Note: the PDK is modified. The flow below ran on ASAP7 with modified .lib files, in which the cells' delays, pin capacitances and power were randomly rescaled. The results are therefore not those of the original ASAP7. The other PDK files (.lef, .gds, wire RC) are unchanged.

`config.mk`:
```
export PLATFORM = asap7
export DESIGN_NAME = wb_arbiter
export DESIGN_NICKNAME = d
export VERILOG_FILES = /design/src/rtl/wb_arbiter.sv
export SDC_FILE = /design/constraint.sdc
export NUM_CORES = 1
export LEC_CHECK = 0
export ABC_AREA = 1
export BUFFER_PORTS_ARGS = -buffer_cell BUFx3_ASAP7_75t_R
export CAP_MARGIN = 10
export CELL_PAD_IN_SITES_DETAIL_PLACEMENT = 1
export CELL_PAD_IN_SITES_GLOBAL_PLACEMENT = 1
export CORE_MARGIN = 0.5
export CORE_UTILIZATION = 42
export CORNER = TC
export DETAILED_ROUTE_END_ITERATION = 7
export HOLD_SLACK_MARGIN = 5.0
export PLACE_DENSITY = 0.83
export SLEW_MARGIN = 20
export SYNTH_ARGS = -nofsm -noshare
export SYNTH_HDL_FRONTEND = slang
export SYNTH_SLANG_ARGS = --single-unit
export TC_NLDM_LIB_FILES = /design/modified/asap7sc7p5t_AO_RVT_TT_nldm_211120.lib /design/modified/asap7sc7p5t_INVBUF_RVT_TT_nldm_220122.lib /design/modified/asap7sc7p5t_OA_RVT_TT_nldm_211120.lib /design/modified/asap7sc7p5t_SIMPLE_RVT_TT_nldm_211120.lib /design/modified/asap7sc7p5t_SEQ_RVT_TT_nldm_220123.lib
```
`constraint.sdc`:
```
# times in ps, capacitances in fF
create_clock -name clk -period 240 [get_ports clk]
set_input_delay 24 -clock clk [delete_from_list [all_inputs] [get_ports clk]]
set_output_delay 24 -clock clk [all_outputs]
set_load 3 [all_outputs]
```
`src/rtl/wb_arbiter.sv`:
```
`timescale 1ns/1ps
// wb_arbiter: multi-channel writeback stage. Per-channel FIFOs feed a round-robin arbiter onto the single register-file write port.
// Optional feature: define WB_RETIRE_CNT_EN to add the 64-bit retire_count output.
module wb_arbiter #(
  parameter int NUM_CH = 2,
  parameter int XLEN   = 32,
  parameter int RAW    = 5,
  parameter int EXW    = 4,
  parameter int DEPTH  = 2
) (
  input  logic                      clk,
  input  logic                      reset,
  input  logic [NUM_CH-1:0]         ch_valid,
  output logic [NUM_CH-1:0]         ch_ready,
  input  logic [NUM_CH-1:0]         ch_wen,
  input  logic [NUM_CH*RAW-1:0]     ch_rd,
  input  logic [NUM_CH*XLEN-1:0]    ch_data,
  input  logic [NUM_CH-1:0]         ch_exc_valid,
  input  logic [NUM_CH*EXW-1:0]     ch_exc,
  input  logic [NUM_CH-1:0]         ch_halt,
  input  logic                      exc_clear,
  output logic [RAW-1:0]            wr_addr,
  output logic [XLEN-1:0]           wr_data,
  output logic                      wr_enable,
  output logic                      exc_valid_out,
  output logic [EXW-1:0]            exc_cause_out,
  output logic [$clog2(NUM_CH)-1:0] exc_ch_out,
  output logic                      halt_out
`ifdef WB_RETIRE_CNT_EN
  ,
  output logic [63:0]               retire_count
`endif
);

  localparam int CW = $clog2(NUM_CH);
  localparam int AW = $clog2(DEPTH);
  localparam int PW = AW + 1;

  typedef struct packed {
    logic            wen;
    logic [RAW-1:0]  rd;
    logic [XLEN-1:0] data;
    logic            exc_valid;
    logic [EXW-1:0]  exc;
    logic            halt;
  } entry_t;

  entry_t            mem  [NUM_CH][DEPTH];
  logic [PW-1:0]     wptr [NUM_CH];
  logic [PW-1:0]     rptr [NUM_CH];
  logic [NUM_CH-1:0] full;
  logic [NUM_CH-1:0] empty;
  logic [NUM_CH-1:0] push;
  logic [CW-1:0]     last_grant;
  logic [CW-1:0]     grant;
  logic              pop;
  entry_t            head;

  // The extra pointer bit separates full (MSBs differ) from empty (pointers equal).
  always_comb begin
    for (int i = 0; i < NUM_CH; i++) begin
      empty[i] = (wptr[i] == rptr[i]);
      full[i]  = (wptr[i][AW] != rptr[i][AW]) && (wptr[i][AW-1:0] == rptr[i][AW-1:0]);
    end
  end

  assign ch_ready = ~full;
  assign push     = ch_valid & ~full;

  always_comb begin
    // NOTE: every output of this block gets a default first, so no path can infer a latch.
    grant = last_grant;
    pop   = 1'b0;
    for (int k = 1; k <= NUM_CH; k++) begin
      for (int i = 0; i < NUM_CH; i++) begin
        if (!pop && (i == (int'(last_grant) + k) % NUM_CH) && !empty[i]) begin
          grant = CW'(i);
          pop   = 1'b1;
        end
      end
    end
    // Exception or halt freezes the arbiter; entries stay buffered.
    if (halt_out || exc_valid_out) pop = 1'b0;
  end

  assign head = mem[grant][rptr[grant][AW-1:0]];

  always_ff @(posedge clk) begin
    // NOTE: sequential state uses non-blocking assignments so every register samples pre-edge values.
    if (reset) begin
      for (int i = 0; i < NUM_CH; i++) begin
        wptr[i] <= '0;
        rptr[i] <= '0;
      end
    end else begin
      for (int i = 0; i < NUM_CH; i++) begin
        if (push[i]) wptr[i] <= wptr[i] + PW'(1);
        if (pop && (grant == CW'(i))) rptr[i] <= rptr[i] + PW'(1);
      end
    end
  end

  // NOTE: entry storage is deliberately not reset; the pointers alone decide what is valid.
  always_ff @(posedge clk) begin
    for (int i = 0; i < NUM_CH; i++) begin
      if (push[i]) begin
        mem[i][wptr[i][AW-1:0]] <= '{wen:       ch_wen[i],
                                     rd:        ch_rd[i*RAW +: RAW],
                                     data:      ch_data[i*XLEN +: XLEN],
                                     exc_valid: ch_exc_valid[i],
                                     exc:       ch_exc[i*EXW +: EXW],
                                     halt:      ch_halt[i]};
      end
    end
  end

  always_ff @(posedge clk) begin
    if (reset) begin
      last_grant    <= CW'(NUM_CH - 1);
      wr_enable     <= 1'b0;
      wr_addr       <= '0;
      wr_data       <= '0;
      exc_valid_out <= 1'b0;
      exc_cause_out <= '0;
      exc_ch_out    <= '0;
      halt_out      <= 1'b0;
    end else begin
      wr_enable <= 1'b0;
      if (exc_clear) exc_valid_out <= 1'b0;
      if (pop) begin
        last_grant <= grant;
        if (head.exc_valid) begin
          exc_valid_out <= 1'b1;
          exc_cause_out <= head.exc;
          exc_ch_out    <= grant;
        end else if (head.halt) begin
          halt_out <= 1'b1;
        end else if (head.wen && (head.rd != '0)) begin
          wr_enable <= 1'b1;
          wr_addr   <= head.rd;
          wr_data   <= head.data;
        end
      end
    end
  end

`ifdef WB_RETIRE_CNT_EN
  always_ff @(posedge clk) begin
    if (reset) retire_count <= '0;
    else if (pop && !head.exc_valid && !head.halt) retire_count <= retire_count + 64'd1;
  end
`endif

endmodule

```
`asap7_excerpts/config.mk`:
```
# Excerpt of asap7/config.mk
# A value set with ?= is a default, which the design's own settings replace.
export DONT_USE_CELLS          = *x1p*_ASAP7* *xp*_ASAP7*
export DONT_USE_CELLS          += SDF* ICG*
export IO_PLACER_H             ?= M4
export IO_PLACER_V             ?= M5
export PLACE_DENSITY ?= 0.60
export MIN_ROUTING_LAYER       ?= M2
export MIN_CLK_ROUTING_LAYER   ?= M4
export MAX_ROUTING_LAYER       ?= M7
```
`asap7_excerpts/tech.lef`:
```
# Excerpt of asap7/lef/asap7_tech_1x_201209.lef
LAYER M2
  TYPE ROUTING ;
  DIRECTION HORIZONTAL ;
  WIDTH 0.018 ;
  PITCH 0.045 0.036 ;
END M2
LAYER M3
  TYPE ROUTING ;
  DIRECTION VERTICAL ;
  PITCH 0.036 ;
  WIDTH 0.018 ;
END M3
LAYER M4
  TYPE ROUTING ;
  DIRECTION HORIZONTAL ;
  PITCH 0.048 ;
  WIDTH 0.024 ;
END M4
LAYER M5
  TYPE ROUTING ;
  DIRECTION VERTICAL ;
  PITCH 0.048 ;
  WIDTH 0.024 ;
END M5
LAYER M6
  TYPE ROUTING ;
  DIRECTION HORIZONTAL ;
  PITCH 0.064 ;
  WIDTH 0.032 ;
END M6
LAYER M7
  TYPE ROUTING ;
  DIRECTION VERTICAL ;
  PITCH 0.064 ;
  WIDTH 0.032 ;
  TYPE ROUTING ;
  DIRECTION VERTICAL ;
END M7
# Excerpt of asap7/lef/asap7sc7p5t_28_R_1x_220121a.lef
SITE asap7sc7p5t
  CLASS CORE ;
  SIZE 0.054 BY 0.270 ;
END asap7sc7p5t
```
`asap7_excerpts/setRC.tcl`:
```
# Excerpt of asap7/setRC.tcl
# Resistance in kohm and capacitance in fF, per um of wire. Final timing uses extracted values instead.
set_layer_rc -layer M2 -resistance 4.62311E-02 -capacitance 1.84542E-01
set_layer_rc -layer M3 -resistance 3.63251E-02 -capacitance 1.53955E-01
set_layer_rc -layer M4 -resistance 2.03083E-02 -capacitance 1.89434E-01
set_layer_rc -layer M5 -resistance 1.93005E-02 -capacitance 1.71593E-01
set_layer_rc -layer M6 -resistance 1.18619E-02 -capacitance 1.76146E-01
set_layer_rc -layer M7 -resistance 1.25311E-02 -capacitance 1.47030E-01
set_wire_rc -signal -resistance 3.23151E-02 -capacitance 1.73323E-01
set_wire_rc -clock -resistance 5.13971E-02 -capacitance 1.44549E-01
```
`asap7_excerpts/modified/cells.lib`:
```
/* Modified .lib (not the original ASAP7 values) */
/* An excerpt, not the whole library; the values are the modified ones that the flow read. Cells:
   for some kinds of gate, the type with the most total area after synthesis of run 1. Some cells of
   the worst setup path after synthesis of run 1 are included. Some of that path's arcs have their
   delay table, with only the index points near the path's slews and loads. Of an arc's conditions,
   only those that set its delay on the path are kept. The other tables are samples, cut to their
   first index points. Units and nominal conditions, the same in each file, are given once. Other
   cells, attributes and tables are omitted. */
/* /design/modified/asap7sc7p5t_AO_RVT_TT_nldm_211120.lib (modified) */
library (asap7sc7p5t_AO_RVT_TT_nldm_211120) {
  delay_model : table_lookup;
  capacitive_load_unit (1,ff);
  leakage_power_unit : "1pW";
  time_unit : "1ps";
  voltage_unit : "1V";
  input_threshold_pct_fall : 50;
  input_threshold_pct_rise : 50;
  nom_voltage : 0.7;
  output_threshold_pct_fall : 50;
  output_threshold_pct_rise : 50;
  slew_lower_threshold_pct_fall : 10;
  slew_lower_threshold_pct_rise : 10;
  slew_upper_threshold_pct_fall : 90;
  slew_upper_threshold_pct_rise : 90;
  lu_table_template (delay_template_7x7_x1) {
    variable_1 : input_net_transition;
    variable_2 : total_output_net_capacitance;
  }
  power_lut_template (power_template_7x7_x1) {
    variable_1 : input_transition_time;
    variable_2 : total_output_net_capacitance;
  }
  cell (AO21x1_ASAP7_75t_R) {
    area : 0.08748;
    leakage_power () {
      value : 89.7864;
    }
    pin (Y) {
      direction : output;
      function : "(A1 * A2) + (B)";
      max_capacitance : 46.08;
      internal_power () {
        related_pin : "B";
        when : "(!A1 * !A2)";
        rise_power (power_template_7x7_x1) {
          index_1 ("5, 10, 20");
          index_2 ("0.72, 1.44, 2.88");
          values ( \
            "0.127351, 0.132459, 0.136641", \
            "0.122109, 0.126929, 0.131264", \
            "0.116973, 0.121035, 0.126507" \
          );
        }
      }
    }
    pin (A1) {
      direction : input;
      capacitance : 0.43926;
      rise_capacitance : 0.43926;
      fall_capacitance : 0.432508;
    }
    pin (A2) {
      direction : input;
      capacitance : 0.450316;
      rise_capacitance : 0.450316;
      fall_capacitance : 0.449992;
    }
    pin (B) {
      direction : input;
      capacitance : 0.450882;
      rise_capacitance : 0.445963;
      fall_capacitance : 0.450882;
    }
  }
  cell (AOI21x1_ASAP7_75t_R) {
    area : 0.11664;
    pin (Y) {
      direction : output;
      function : "(!A1 * !B) + (!A2 * !B)";
      max_capacitance : 23.04;
      timing () {
        related_pin : "A1";
        timing_sense : negative_unate;
        timing_type : combinational;
        cell_fall (delay_template_7x7_x1) {
          index_1 ("10, 20, 40, 80");
          index_2 ("0.72, 1.44, 2.88, 5.76");
          values ( \
            "8.63518, 10.5114, 14.2718, 21.6752", \
            "11.0759, 13.3887, 17.2985, 24.6291", \
            "14.3312, 17.4439, 22.5508, 30.8063", \
            "18.5277, 22.7218, 29.4178, 40.5412" \
          );
        }
      }
    }
    pin (A1) {
      direction : input;
      capacitance : 0.878891;
      rise_capacitance : 0.868076;
      fall_capacitance : 0.878891;
    }
    pin (A2) {
      direction : input;
      capacitance : 0.760998;
      rise_capacitance : 0.760998;
      fall_capacitance : 0.760347;
    }
    pin (B) {
      direction : input;
      capacitance : 0.896152;
      rise_capacitance : 0.896152;
      fall_capacitance : 0.894596;
    }
  }
}
/* /design/modified/asap7sc7p5t_INVBUF_RVT_TT_nldm_220122.lib (modified) */
library (asap7sc7p5t_INVBUF_RVT_TT_nldm_211120) {
  lu_table_template (delay_template_7x7_x1) {
    variable_1 : input_net_transition;
    variable_2 : total_output_net_capacitance;
  }
  cell (BUFx2_ASAP7_75t_R) {
    area : 0.0729;
    leakage_power () {
      value : 64.1202;
    }
    pin (Y) {
      direction : output;
      function : "A";
      max_capacitance : 92.16;
    }
    pin (A) {
      direction : input;
      capacitance : 0.582364;
      rise_capacitance : 0.582364;
      fall_capacitance : 0.582311;
    }
  }
  cell (BUFx6f_ASAP7_75t_R) {
    area : 0.1458;
    pin (Y) {
      direction : output;
      function : "A";
      max_capacitance : 184.32;
      timing () {
        related_pin : "A";
        timing_sense : positive_unate;
        timing_type : combinational;
        cell_rise (delay_template_7x7_x1) {
          index_1 ("20, 40");
          index_2 ("5.76, 11.52");
          values ( \
            "17.7058, 21.0985", \
            "21.7526, 25.1826" \
          );
        }
      }
    }
    pin (A) {
      direction : input;
      capacitance : 1.31113;
      rise_capacitance : 1.30984;
      fall_capacitance : 1.31113;
    }
  }
  cell (INVx1_ASAP7_75t_R) {
    area : 0.04374;
    leakage_power () {
      value : 23.0215;
    }
    pin (Y) {
      direction : output;
      function : "!A";
      max_capacitance : 46.08;
      timing () {
        related_pin : "A";
        timing_sense : negative_unate;
        timing_type : combinational;
        cell_rise (delay_template_7x7_x1) {
          index_1 ("5, 10");
          index_2 ("0.72, 1.44");
          values ( \
            "4.97315, 7.0857", \
            "6.26354, 8.36345" \
          );
        }
      }
    }
    pin (A) {
      direction : input;
      capacitance : 0.626127;
      rise_capacitance : 0.626127;
      fall_capacitance : 0.625843;
    }
  }
}
/* /design/modified/asap7sc7p5t_OA_RVT_TT_nldm_211120.lib (modified) */
library (asap7sc7p5t_OA_RVT_TT_nldm_211120) {
  lu_table_template (delay_template_7x7_x1) {
    variable_1 : input_net_transition;
    variable_2 : total_output_net_capacitance;
  }
  cell (OA21x2_ASAP7_75t_R) {
    area : 0.10206;
    leakage_power () {
      value : 108.471;
    }
    pin (Y) {
      direction : output;
      function : "(A1 * B) + (A2 * B)";
      max_capacitance : 92.16;
      timing () {
        related_pin : "A1";
        timing_sense : positive_unate;
        timing_type : combinational;
        cell_rise (delay_template_7x7_x1) {
          index_1 ("5, 10");
          index_2 ("1.44, 2.88, 5.76");
          values ( \
            "22.7177, 26.6897, 33.5838", \
            "24.3557, 28.3251, 35.2106" \
          );
        }
      }
    }
    pin (A1) {
      direction : input;
      capacitance : 0.610152;
      rise_capacitance : 0.601859;
      fall_capacitance : 0.610152;
    }
    pin (A2) {
      direction : input;
      capacitance : 0.64338;
      rise_capacitance : 0.642316;
      fall_capacitance : 0.64338;
    }
    pin (B) {
      direction : input;
      capacitance : 0.629919;
      rise_capacitance : 0.629919;
      fall_capacitance : 0.621622;
    }
  }
}
/* /design/modified/asap7sc7p5t_SIMPLE_RVT_TT_nldm_211120.lib (modified) */
library (asap7sc7p5t_SIMPLE_RVT_TT_nldm_211120) {
  lu_table_template (delay_template_7x7_x1) {
    variable_1 : input_net_transition;
    variable_2 : total_output_net_capacitance;
  }
  power_lut_template (power_template_7x7_x1) {
    variable_1 : input_transition_time;
    variable_2 : total_output_net_capacitance;
  }
  cell (AND2x2_ASAP7_75t_R) {
    area : 0.08748;
    leakage_power () {
      value : 106.348;
    }
    pin (Y) {
      direction : output;
      function : "(A * B)";
      max_capacitance : 92.16;
      timing () {
        related_pin : "A";
        timing_sense : positive_unate;
        timing_type : combinational;
        cell_rise (delay_template_7x7_x1) {
          index_1 ("5, 10, 20");
          index_2 ("1.44, 2.88");
          values ( \
            "16.2859, 19.289", \
            "17.3011, 20.2952", \
            "19.2359, 22.2248" \
          );
        }
      }
    }
    pin (A) {
      direction : input;
      capacitance : 0.502659;
      rise_capacitance : 0.502659;
      fall_capacitance : 0.488907;
    }
    pin (B) {
      direction : input;
      capacitance : 0.547375;
      rise_capacitance : 0.547066;
      fall_capacitance : 0.547375;
    }
  }
  cell (NAND2x1_ASAP7_75t_R) {
    area : 0.08748;
    leakage_power () {
      value : 53.8289;
    }
    pin (Y) {
      direction : output;
      function : "(!A) + (!B)";
      max_capacitance : 46.08;
      internal_power () {
        related_pin : "B";
        rise_power (power_template_7x7_x1) {
          index_1 ("5, 10, 20");
          index_2 ("0.72, 1.44, 2.88");
          values ( \
            "0.186139, 0.193544, 0.199541", \
            "0.178816, 0.184618, 0.191328", \
            "0.171572, 0.175986, 0.182673" \
          );
        }
      }
    }
    pin (A) {
      direction : input;
      capacitance : 0.901067;
      rise_capacitance : 0.901067;
      fall_capacitance : 0.868114;
    }
    pin (B) {
      direction : input;
      capacitance : 0.901201;
      rise_capacitance : 0.899847;
      fall_capacitance : 0.901201;
    }
  }
  cell (NAND3x1_ASAP7_75t_R) {
    area : 0.16038;
    pin (Y) {
      direction : output;
      function : "(!A) + (!B) + (!C)";
      max_capacitance : 46.08;
      timing () {
        related_pin : "A";
        timing_sense : negative_unate;
        timing_type : combinational;
        cell_fall (delay_template_7x7_x1) {
          index_1 ("20, 40, 80");
          index_2 ("0.72, 1.44, 2.88");
          values ( \
            "6.53976, 8.23831, 11.0341", \
            "8.1078, 10.4498, 14.1586", \
            "9.7862, 12.9085, 17.9931" \
          );
        }
      }
    }
    pin (A) {
      direction : input;
      capacitance : 1.17716;
      rise_capacitance : 1.17617;
      fall_capacitance : 1.17716;
    }
    pin (B) {
      direction : input;
      capacitance : 1.1469;
      rise_capacitance : 1.1469;
      fall_capacitance : 1.09852;
    }
    pin (C) {
      direction : input;
      capacitance : 1.09928;
      rise_capacitance : 1.09928;
      fall_capacitance : 1.04634;
    }
  }
  cell (NOR2x1_ASAP7_75t_R) {
    area : 0.08748;
    leakage_power () {
      value : 75.4978;
    }
    pin (Y) {
      direction : output;
      function : "(!A * !B)";
      max_capacitance : 46.08;
    }
    pin (A) {
      direction : input;
      capacitance : 0.821115;
      rise_capacitance : 0.790269;
      fall_capacitance : 0.821115;
    }
    pin (B) {
      direction : input;
      capacitance : 0.834088;
      rise_capacitance : 0.834088;
      fall_capacitance : 0.832062;
    }
  }
  cell (NOR2x2_ASAP7_75t_R) {
    area : 0.1458;
    pin (Y) {
      direction : output;
      function : "(!A * !B)";
      max_capacitance : 92.16;
      timing () {
        related_pin : "B";
        timing_sense : negative_unate;
        timing_type : combinational;
        cell_fall (delay_template_7x7_x1) {
          index_1 ("5, 10, 20");
          index_2 ("5.76, 11.52");
          values ( \
            "14.5302, 23.7667", \
            "16.1704, 25.4617", \
            "19.6163, 28.8493" \
          );
        }
      }
    }
    pin (A) {
      direction : input;
      capacitance : 1.58325;
      rise_capacitance : 1.52736;
      fall_capacitance : 1.58325;
    }
    pin (B) {
      direction : input;
      capacitance : 1.68168;
      rise_capacitance : 1.68168;
      fall_capacitance : 1.67569;
    }
  }
  cell (OR3x1_ASAP7_75t_R) {
    area : 0.08748;
    leakage_power () {
      value : 80.0171;
    }
    pin (Y) {
      direction : output;
      function : "(A) + (B) + (C)";
      max_capacitance : 46.08;
      timing () {
        related_pin : "A";
        timing_sense : positive_unate;
        timing_type : combinational;
        cell_rise (delay_template_7x7_x1) {
          index_1 ("5, 10");
          index_2 ("0.72, 1.44, 2.88");
          values ( \
            "9.97853, 12.2737, 16.6355", \
            "11.2353, 13.5262, 17.8948" \
          );
        }
      }
    }
    pin (A) {
      direction : input;
      capacitance : 0.65066;
      rise_capacitance : 0.65066;
      fall_capacitance : 0.648353;
    }
    pin (B) {
      direction : input;
      capacitance : 0.608368;
      rise_capacitance : 0.595917;
      fall_capacitance : 0.608368;
    }
    pin (C) {
      direction : input;
      capacitance : 0.608683;
      rise_capacitance : 0.59507;
      fall_capacitance : 0.608683;
    }
  }
  cell (XNOR2x1_ASAP7_75t_R) {
    area : 0.17496;
    leakage_power () {
      value : 174.261;
    }
    pin (Y) {
      direction : output;
      function : "(A * B) + (!A * !B)";
      max_capacitance : 46.08;
      timing () {
        related_pin : "B";
        timing_sense : positive_unate;
        timing_type : combinational;
        when : "A";
        cell_rise (delay_template_7x7_x1) {
          index_1 ("20, 40, 80");
          index_2 ("2.88, 5.76");
          values ( \
            "19.325, 23.5706", \
            "21.9984, 26.3259", \
            "25.9699, 30.3646" \
          );
        }
      }
    }
    pin (A) {
      direction : input;
      capacitance : 1.3676;
      rise_capacitance : 1.33772;
      fall_capacitance : 1.3676;
    }
    pin (B) {
      direction : input;
      capacitance : 1.36472;
      rise_capacitance : 1.3549;
      fall_capacitance : 1.36472;
    }
  }
}
/* /design/modified/asap7sc7p5t_SEQ_RVT_TT_nldm_220123.lib (modified) */
library (asap7sc7p5t_SEQ_RVT_TT_nldm_220123) {
  lu_table_template (delay_template_7x7) {
    variable_1 : input_net_transition;
    variable_2 : total_output_net_capacitance;
  }
  power_lut_template (passive_power_template_7x1) {
    variable_1 : input_transition_time;
  }
  cell (DFFHQNx1_ASAP7_75t_R) {
    area : 0.2916;
    leakage_power () {
      value : 107.976;
    }
    pin (QN) {
      direction : output;
      function : "IQN";
      max_capacitance : 46.08;
      timing () {
        related_pin : "CLK";
        timing_sense : non_unate;
        timing_type : rising_edge;
        cell_rise (delay_template_7x7) {
          index_1 ("5, 10");
          index_2 ("1.44, 2.88, 5.76, 11.52");
          values ( \
            "33.1254, 38.2047, 46.7216, 61.8478", \
            "34.2334, 39.3138, 47.8295, 62.9558" \
          );
        }
      }
    }
    pin (CLK) {
      direction : input;
      capacitance : 0.441504;
      rise_capacitance : 0.441254;
      fall_capacitance : 0.441504;
      internal_power () {
        when : "(!D * !QN)";
        fall_power (passive_power_template_7x1) {
          index_1 ("5, 10, 20");
          values ( \
            "0.579575, 0.576109, 0.570151" \
          );
        }
      }
    }
    pin (D) {
      direction : input;
      capacitance : 0.519704;
      rise_capacitance : 0.519704;
      fall_capacitance : 0.516807;
    }
    ff (IQN,IQNN) {
      clocked_on : "CLK";
      next_state : "!D";
    }
  }
}
```
Results with the modified .lib:
; ---- Use of the excerpt's cells after synthesis of run 1
[synth_cell_usage]
columns = cell, n, area_um2
row1 = DFFHQNx1, 230, 67.068
row2 = NAND2x1, 307, 26.856
row3 = AO21x1, 241, 21.083
row4 = NOR2x1, 161, 14.084
row5 = INVx1, 283, 12.378
row6 = NAND3x1, 47, 7.538
row7 = BUFx2, 70, 5.103
row8 = AOI21x1, 41, 4.782
row9 = OA21x2, 24, 2.449
row10 = OR3x1, 9, 0.787
row11 = AND2x2, 8, 0.700
row12 = BUFx6f, 4, 0.583
row13 = XNOR2x1, 3, 0.525
row14 = NOR2x2, 1, 0.146
row15 = other types (7), 21, 2.610
row16 = all cells, 1450, 166.693

; ---- Worst setup path after synthesis of run 1, arc by arc
; Ideal clock, no wire load.
[synth_path_start]
path_type = register to register
launch_clock_arrival_ps = 0.0
[synth_path_arcs]
columns = cell, pins, edges, in_slew_ps, fanout, load_fF, cell_delay_ps, out_arrival_ps
row1 = DFFHQNx1, CLK->QN, rise->rise, 0.0, 5, 4.31, 41.3, 41.3
row2 = XNOR2x1, B->Y, rise->rise, 31.3, 3, 4.15, 22.7, 64.0
row3 = NAND2x1, B->Y, rise->fall, 30.2, 2, 2.48, 11.8, 75.8
row4 = NAND2x2, B->Y, fall->rise, 14.4, 6, 7.74, 15.4, 91.2
row5 = NAND3x1, A->Y, rise->fall, 26.8, 1, 0.90, 7.6, 98.7
row6 = NAND2x1, B->Y, fall->rise, 10.3, 3, 2.49, 10.9, 109.6
row7 = BUFx3, A->Y, rise->rise, 17.7, 10, 7.70, 23.1, 132.7
row8 = AOI21x1, A1->Y, rise->fall, 21.3, 1, 1.68, 14.3, 147.0
row9 = NAND2x2, A->Y, fall->rise, 16.7, 5, 4.28, 12.6, 159.6
row10 = NOR2x2, B->Y, rise->fall, 16.5, 8, 7.68, 21.5, 181.1
row11 = NAND2x2, A->Y, fall->rise, 31.3, 10, 9.90, 23.0, 204.2
row12 = BUFx6f, A->Y, rise->rise, 32.7, 10, 9.00, 22.2, 226.4
row13 = NAND2x1, B->Y, rise->fall, 14.4, 1, 0.76, 5.7, 232.1
row14 = AOI21x1, A2->Y, fall->rise, 6.6, 1, 0.52, 8.9, 241.0
[synth_path_end]
arrival_ps = 241.0
required_time_ps = 226.7
path_slack_ps = -14.3

Results with the modified .lib:
==> results of run 1 <==
-- cells in the final DEF (no fill, tap or decap), drive strengths merged, types with 8 or more instances in the layout --
master / Yosys / final
AOI21: 41 / 41
AND2: 8 / 8
OR3: 9 / 9
BUF: 77 / 502
AO21: 241 / 241
NOR2: 162 / 162
OA21: 24 / 24
INV: 283 / 286
NAND3: 48 / 48
DFFHQN: 230 / 230
NAND2: 315 / 317
-- cells in the mapped netlist (all sizes together) --
| master | count | area, µm² |
|---|---|---|
| NAND2 | 315 | 28.0 |
| INV | 283 | 12.4 |
| AO21 | 241 | 21.1 |
| DFFHQN | 230 | 67.1 |
| NOR2 | 162 | 14.2 |
| BUF | 77 | 5.95 |
| NAND3 | 48 | 7.83 |
| AOI21 | 41 | 4.78 |
| OA21 | 24 | 2.45 |
| OR3 | 9 | 0.787 |
| AND2 | 8 | 0.700 |
| AND3 | 6 | 0.525 |
| XNOR2 | 4 | 0.685 |
| OAI21 | 1 | 0.117 |
| OR2 | 1 | 0.0875 |
-- logic make-up (layout without fill, tap and decap cells) --
logic type,count (synthesis),after routing,synth area share
AO/OA/AOI/OAI,307,307,0.171
XOR/XNOR,4,4,0.00411
buffers and inverters,360,788,0.110
AND/OR/NAND/NOR,549,551,0.313
flip-flops,230,230,0.402
-- flip-flops by register name (all words and copies together), names as in the netlist --
register,count
mem,176
wr_data,32
wr_addr,5
exc_cause_out,4
rptr,4
wptr,4
exc_ch_out,1
exc_valid_out,1
halt_out,1
last_grant,1
wr_enable,1
-- timing repair --
action | in CTS | in global routing
hold buffers | 240 | 8
setup buffers | 3 | 5
pin swaps | 8 | 10
endpoints found under the setup margin | 35 | 39
endpoints found under the hold margin | 199 | 10
gates cloned | 3 | 0
gates resized for setup | 13 | 7
-- power breakdown --
| part | leakage [µW] | total [µW] | switching, µW | internal [µW] |
|---|---|---|---|---|
| Combinational | 0.0724 | 3350 | 1820 | 1530 |
| Clock | 0.00441 | 977 | 399 | 577 |
| Sequential | 0.0246 | 2160 | 176 | 1980 |
| Total | 0.101 | 6480 | 2400 | 4090 |
-- stage by stage --
step / instance area, µm² / setup TNS (ps)
final: 211 / -229
after global routing: 211 / -516
after CTS: 210 / 0
after detailed placement: 184 / -97.4
after global placement: 184 / -0.272
after floorplan: 167 / -301
-- path summary, 6_finish.rpt --
kind | endpoint | slack, ps
setup / recovery | wr_data[19] | -8
hold / removal | mem[1][67] | 8
setup reg to reg | wr_data[19] | -8
hold reg to reg | halt_out | 42
-- metal layers --
layer | share of wire | global-route usage | vias up
M7 | 0 | 0 | -
M6 | 0 | 0 | 0
M5 | 0.024 | 0.0171 | 0
M4 | 0.062 | 0.0177 | 117
M3 | 0.54 | 0.255 | 484
M2 | 0.38 | 0.235 | 6802
M1 | - | - | 5194
-- tightest hold or removal path: cells and delay by family --
family / cells / cell delay, ps
buf+inv: 4 / 45
simple gates: 1 / 10
compound gates: 1 / 16
-- cell type report --
| type | instances | area [µm²] |
|---|---|---|
| Fill cell | 2914 | 180 |
| Multi-Input combinational cell | 862 | 82.4 |
| Sequential cell | 230 | 67.1 |
| Timing Repair Buffer | 457 | 38.2 |
| Inverter | 283 | 12.4 |
| Clock buffer | 45 | 6.85 |
| Tap cell | 146 | 4.26 |
| Clock inverter | 3 | 0.248 |
==> flow_summary.toml, run 1 <==
[sta]
slew_headroom = 0.627
skew_ps = 6.74
worst_slack_ps = -8.42
timing.fmax_mhz = 4030
setup_violations = 38
whs_ps = 7.71
period_needed_ps = 248
fin_crit_sh = 1.04
rsz0062_at_grt = "yes"
slew_violations = 0
tightest_slew_ps = 119
hold_viol = 0

[detailed_routing]
vias_per_cell = 6.22
via_count = 12600
m3_length_um = 2100
remaining_drc_errors = 0
wirelength_um = 3920
wl_m2_um = 1490
wl_per_cell_um = 1.94
drtIter0Drc = 159
firstDrtPassIters = 4
postRouteAntennaNets = 0
wl_m4_um = 243

[setup_path]
crit_required_ps = 304
crit_cells = 13
start_kind = "flip-flop"
cp_slowest_cell = "DFFHQNx1"
crit_family = "simple AND/OR/NAND/NOR gates"
worst-path-buf-inv = 3
crit_chain = "XNOR2x1, BUFx6f, NAND3x2, NAND3x1, NAND2x1, BUFx6f, NAND2x2, NAND2x2, NAND2x2, NOR2x2, BUFx3, NAND3x1, AOI21x1"
critPathLaunch = "wptr[0][1]"
worst-setup-path-type = "reg2reg"
cp.arrival_ps = 313
cp_max_fo = 12
endpoint_kind = "flip-flop"
r2r-start = "wptr[0][1]"
crit_path_frequent_cell = "NAND2x2"
rr_worst_depth = 13
cp_slowest_stage_delay_ps = 38

[clock_tree]
cts_tree = "done"
clk_latency_ps = 79
cts_buffers = 26
h-tree-depth = 1
clockBufferDepth = 3
path_clk_slew_ps = 14
cts_sinks = 230
cts_root_buf = "BUFx4"

[die]
pin_count = 140
design.core.area_um2 = 392
die_y_um = 20.9
num_rows = 73
start_util = 0.426
dieArea_um2 = 438
die_x_um = 20.9

[placed_design]
io_buffers = 139
dp_slack_ps = -6.27
placed_cells = 1719
dp.final_hpwl_um = 2400
routabilityCongestion = 0.533

[yosys]
syn_nets = 1543
synth_area_per_cell_um2 = 0.115
netlist_instances = 1450
seq_area_frac_synth = 0.402
yosys_warnings = 1
ys_types = 21
netlist_area_um2 = 167
ys_seq_elements = 230

[power]
power.leakage_uw = 0.101
power_uw = 6480
peakVddDrop_v = 0.0108
pwr_density_cell_nw_per_um2 = 30700

[worst_hold_path]
hp-class = "in2reg"
min_from = "ch_data[49]"
whs_path_depth = 6

[grt]
grt_start_max_net_pins = 67
grt-ovfl-total = 0
grt_pass1_wl_um = 6240
grt_use_total = 0.110
grt_pass1_vias = 12800

[job]
drv_cap = 0

[final_layout]
final_util = 0.540
fin_cells = 2026
n_antenna_cell = 0
drive_above_1_share = 0.301
nets = 1953
syn_to_final_growth_pct = 26.9

[outcome]
violations = "negative setup slack"
status = "finished with violations"
Note: power is estimated with default switching activity, not from simulation.
==> inputs of run 2 (changes only) <==
--- a/config.mk
+++ b/config.mk
@@ -11,11 +11,11 @@
 export CELL_PAD_IN_SITES_DETAIL_PLACEMENT = 1
 export CELL_PAD_IN_SITES_GLOBAL_PLACEMENT = 1
 export CORE_MARGIN = 0.5
-export CORE_UTILIZATION = 42
+export CORE_UTILIZATION = 46
 export CORNER = TC
 export DETAILED_ROUTE_END_ITERATION = 7
 export HOLD_SLACK_MARGIN = 5.0
-export PLACE_DENSITY = 0.83
+export PLACE_DENSITY = 0.86
 export SLEW_MARGIN = 20
 export SYNTH_ARGS = -nofsm -noshare
 export SYNTH_HDL_FRONTEND = slang
==> constraint.sdc (replaced) <==
# times in ps, capacitances in fF
create_clock -name clk -period 270 [get_ports clk]
set_input_delay 27 -clock clk [delete_from_list [all_inputs] [get_ports clk]]
set_output_delay 27 -clock clk [all_outputs]
set_load 3 [all_outputs]
Results with the modified .lib:
==> run 2 against run 1 <==
  * The flow still finishes with violations (negative setup slack)
  * Final area is 1.7% lower
  * Count of clock-buffer cells in the layout is 2 lower
  * Power is 12% lower
  * Sequential cell count stayed put
  * Final cell count is 2.2% lower
  * Maximum frequency is 19% lower
==> flow_summary.toml, run 2 (synthesis gave the netlist of run 1 again) <==
[die]
die_x_um = 20.0
pin_count = 140
die_y_um = 20.0
design.core.area_um2 = 358
start_util = 0.465
dieArea_um2 = 401
num_rows = 70

[clock_tree]
path_clk_slew_ps = 15
cts_sinks = 230
cts_root_buf = "BUFx4"
cts_buffers = 26
cts_tree = "done"
clockBufferDepth = 3
h-tree-depth = 1
clk_latency_ps = 80

[final_layout]
final_common_cell = "NAND2x1"
nets = 1920
syn_to_final_growth_pct = 24.7
stdcell_area_um2 = 208
layout_common_cells = "NAND2x1, INVx1, AO21x1"
drive_above_1_share = 0.283
largest_reg_flops = 176
n_antenna_cell = 0

[detailed_routing]
remaining_drc_errors = 0
vias_per_cell = 6.48
postRouteAntennaNets = 0
wirelength_um = 4220
firstDrtPassIters = 5
via_count = 12900
wl_per_cell_um = 2.13
drtIter0Drc = 232

[setup_path]
reg2reg_to = "wr_data[5]"
cp_slowest_stage_delay_ps = 43
r2r-start = "rptr[0][0]"
crit_end = "wr_data[5]"
worst-setup-path-type = "reg2reg"
r2r_slack_ps = -36
rr_worst_depth = 14
crit_required_ps = 341
crit_chain = "XNOR2x1, NAND2x1, NAND2x2, NAND2x2, NAND2x1, NAND2x1, NAND2x1, NAND2x1, NAND2x1, INVx2, NAND2x2, BUFx12f, NAND3x2, AOI21x1"
critPathLaunch = "rptr[0][0]"
endpoint_kind = "flip-flop"
crit_path_frequent_cell = "NAND2x1"
cp_max_fo = 33
cp.arrival_ps = 378
start_kind = "flip-flop"
cp_slowest_cell = "DFFHQNx1"

[sta]
setup_tns_ps = -610
skew_ps = 8.15
period_needed_ps = 306
worst_slack_ps = -36.4
whs_ps = 9.49
tightest_slew_ps = 167
slew_headroom = 0.479
fin_crit_sh = 1.13
slew_violations = 0
setup_violations = 33
timing.fmax_mhz = 3260
hold_viol = 0

[power]
peakVddDrop_v = 0.00956
intPower_uw = 3540
power.switching_uw = 2150
p_sw_frac = 0.378
p_comb_frac = 0.519
power_uw = 5690
power.leakage_uw = 0.0989
p_seq_frac = 0.339
pwr_density_cell_nw_per_um2 = 27400
pwr-share-clk = 0.142

[outcome]
status = "finished with violations"
violations = "negative setup slack"

[grt]
grt_pass1_vias = 12800
grt_use_total = 0.117
grt.m3_usage = 0.281
grt_pass1_wl_um = 6140
grt_start_max_net_pins = 72
grt_use_m2 = 0.237
grt-ovfl-total = 0
grt_busiest_layer = "M3"
m4_usage = 0.0196

[placed_design]
routabilityCongestion = 0.537
dp.final_hpwl_um = 2330
io_buffers = 139
place_area_um2 = 180

[job]
drv_cap = 0

[worst_hold_path]
hp-class = "in2reg"
## run 2: changes by cell type in the layout (fill, tap and decap cells not counted), moves of 2 or more
cell,change
BUFx10,-3
BUFx2,-22
BUFx3,-11
BUFx4,+2
BUFx6f,-4
BUFx8,+3
INVx3,-2
NAND2x1,+10
NAND2x2,-9
NAND3x1,-4
NAND3x2,+4
## run 2: worst min-delay path by stage
| stage | cells past startpoint | end | start | slack, ps |
|---|---|---|---|---|
| floorplan | 1 | mem[0][1] | ch_exc[0] | 36 |
| global placement | 1 | halt_out | halt_out | 38 |
| detailed placement | 1 | halt_out | halt_out | 39 |
| CTS | 6 | wptr[0][2] | ch_valid[1] | 5 |
| global route | 6 | mem[1][12] | ch_data[38] | 5 |
| finish | 5 | wptr[0][0] | ch_valid[0] | 9 |
## run 2: power by group through the flow
stage | clock network [µW] | logic [µW] | registers, µW
after floorplan | 0 | 2250 | 1930
after global placement | 0 | 2520 | 1950
after detailed placement | 0 | 2560 | 1950
after CTS | 809 | 2680 | 1930
after global routing | 845 | 3080 | 1950
final | 810 | 2950 | 1930
## run 2: worst max-delay path, delay by kind of cell (launching register included)
family | cells | cell delay (ps)
xor gates and xnor gates | 1 | 25
AOI/OAI and AO/OA | 1 | 11
buffers and inverters | 2 | 25
DFF | 1 | 43
and+or+nand+nor | 10 | 135
## run 2: per-stage QoR
step / cells / setup WS, ps / utilization
after floorplan: 1450 / 15.7 / -
after global placement: 1679 / 8.10 / 0.503
after detailed placement: 1679 / 2.43 / 0.503
after CTS: 1946 / 1.16 / 0.566
after global routing: 1982 / -31.9 / 0.580
final: 1982 / -36.4 / 0.580
## run 2: timing repair
item	in CTS	in global routing
pin swaps	0	21
setup endpoints to repair	8	33
setup buffers	0	28
gates resized for setup	1	31
endpoints found under the hold margin	200	2
hold buffers	224	2
gates cloned	0	6
## run 2: area by class of cell
cell class | instances | area [µm²]
Inverter | 283 | 12.4
Multi-Input combinational cell | 863 | 82.5
Sequential cell | 230 | 67.1
Fill cell | 2763 | 150
Clock buffer | 43 | 6.39
Timing Repair Buffer | 423 | 35.4
Tap cell | 140 | 4.08
## run 2: per-layer routing
layer | vias to the layer above | wire length, µm
M3 | 604 | 2340
M7 | - | 0
M1 | 5120 | -
M6 | 0 | 0
M5 | 0 | 127
M4 | 137 | 283
M2 | 6990 | 1470
==> inputs of run 3 (changes only) <==
--- a/config.mk
+++ b/config.mk
@@ -10,6 +10,7 @@
 export CAP_MARGIN = 10
 export CELL_PAD_IN_SITES_DETAIL_PLACEMENT = 1
 export CELL_PAD_IN_SITES_GLOBAL_PLACEMENT = 1
+export CORE_ASPECT_RATIO = 2
 export CORE_MARGIN = 0.5
 export CORE_UTILIZATION = 46
 export CORNER = TC
Results with the modified .lib:
==> run 3 against run 2 <==
  * The flow now finishes without violations
  * First-iteration DRC count is 29% lower
  * Largest cell class unchanged
  * Sequential cell count stayed put
  * Utilization is 3.6 points lower
  * Largest power group unchanged
==> flow_summary.toml, run 3 (synthesis gave the netlist of run 1 again) <==
[clock_tree]
cts_sinks = 230
cts_buffers = 12
cts_root_buf = "BUFx8"
cts_tree = "done"
h-tree-depth = 1
clockBufferDepth = 3
clk_latency_ps = 66
path_clk_slew_ps = 18

[setup_path]
rr_worst_depth = 8
endpoint_kind = "flip-flop"
worst-setup-path-type = "reg2reg"
critPathLaunch = "rptr[0][1]"
crit_required_ps = 326
cp_max_fo = 44
r2r-start = "rptr[0][1]"
cp.arrival_ps = 325
start_kind = "flip-flop"

[sta]
hold_viol = 0
slew_violations = 0
slew_headroom = 0.623
setup_violations = 0
worst_slack_ps = 1.09
period_needed_ps = 269
timing.fmax_mhz = 3720
tightest_slew_ps = 121
skew_ps = 7.49
rsz0062_at_grt = "yes"
fin_crit_sh = 0.996

[final_layout]
layout_common_cells = "NAND2x1, INVx1, AO21x1"
largest_reg_flops = 176
drive_above_1_share = 0.208
syn_to_final_growth_pct = 16.9
final_common_cell = "NAND2x1"
n_antenna_cell = 0
final_util = 0.544
nets = 1766

[grt]
grt_pass1_vias = 11900
grt_use_total = 0.109
grt_start_max_net_pins = 67
grt_pass1_wl_um = 5700
grt-ovfl-total = 0

[worst_hold_path]
whs_path_depth = 5
hp-class = "in2reg"
min_from = "ch_data[8]"

[placed_design]
io_buffers = 139
dp_slack_ps = 5.79
dp.final_hpwl_um = 2480
routabilityCongestion = 0.534

[die]
num_rows = 99
pin_count = 140
start_util = 0.466
dieArea_um2 = 404
die_y_um = 27.9
design.core.area_um2 = 358
die_x_um = 14.5

[power]
peakVddDrop_v = 0.0115
pwr_density_cell_nw_per_um2 = 26800
power.leakage_uw = 0.0908

[detailed_routing]
remaining_drc_errors = 0
postRouteAntennaNets = 0
firstDrtPassIters = 4
wirelength_um = 3590
via_count = 11500
vias_per_cell = 6.14
wl_per_cell_um = 1.92
drtIter0Drc = 164

[outcome]
status = "completed"

[job]
drv_cap = 0
[run 3: worst paths after layout]
kind,slack [ps],to
min,8,mem[0][14]
max,1,rptr[1][1]
max reg2reg,1,rptr[1][1]
min reg2reg,40,halt_out
[run 3: per-layer routing]
metal,track usage,routed length (µm),up-vias
M4,0.0154,222,73
M3,0.272,2040,406
M6,0,0,0
M5,0.0185,76,0
M7,0,0,-
M1,-,-,4800
M2,0.215,1250,6226
[run 3: report_power, final]
group	switching, µW	internal, µW
Clock	318	340
Sequential	161	1760
Combinational	1510	1140
[run 3: timing repair]
item	in CTS	in global routing
setup endpoints to repair	0	37
gates resized for setup	0	4
setup buffers	0	2
hold buffers	112	0
endpoints found under the hold margin	192	0
[run 3: critical path, cell delays in order (launching register included)]
cell and delay [ps]:
DFFHQNx1 42, XNOR2x1 21, NAND2x1 14, NAND2x2 13, NAND2x2 27, BUFx6f 32, OR3x1 27, OA21x2 23
OA21x2 23
[run 3: metrics by stage]
| step | power [µW] | hold WS, ps | TNS (ps) | std cells | cell area, µm² |
|---|---|---|---|---|---|
| global route | 5410 | 6.07 | -7.14 | 1874 | 195 |
| floorplan | 4190 | 36.5 | 0 | 1450 | 167 |
| detailed placement | 4550 | 38.5 | 0 | 1743 | 182 |
| CTS | 5230 | 7.07 | 0 | 1872 | 195 |
| global placement | 4510 | 38.9 | 0 | 1743 | 182 |
| finish | 5220 | 8.20 | 0 | 1874 | 195 |
[run 3: final cells by class]
type	instances	area [µm²]
tap	198	5.77
fill	2679	163
timing repair buffer	286	24.1
clock buffer	17	4.13
sequential	230	67.1
inverter	283	12.4
multi-input combinational	860	81.4
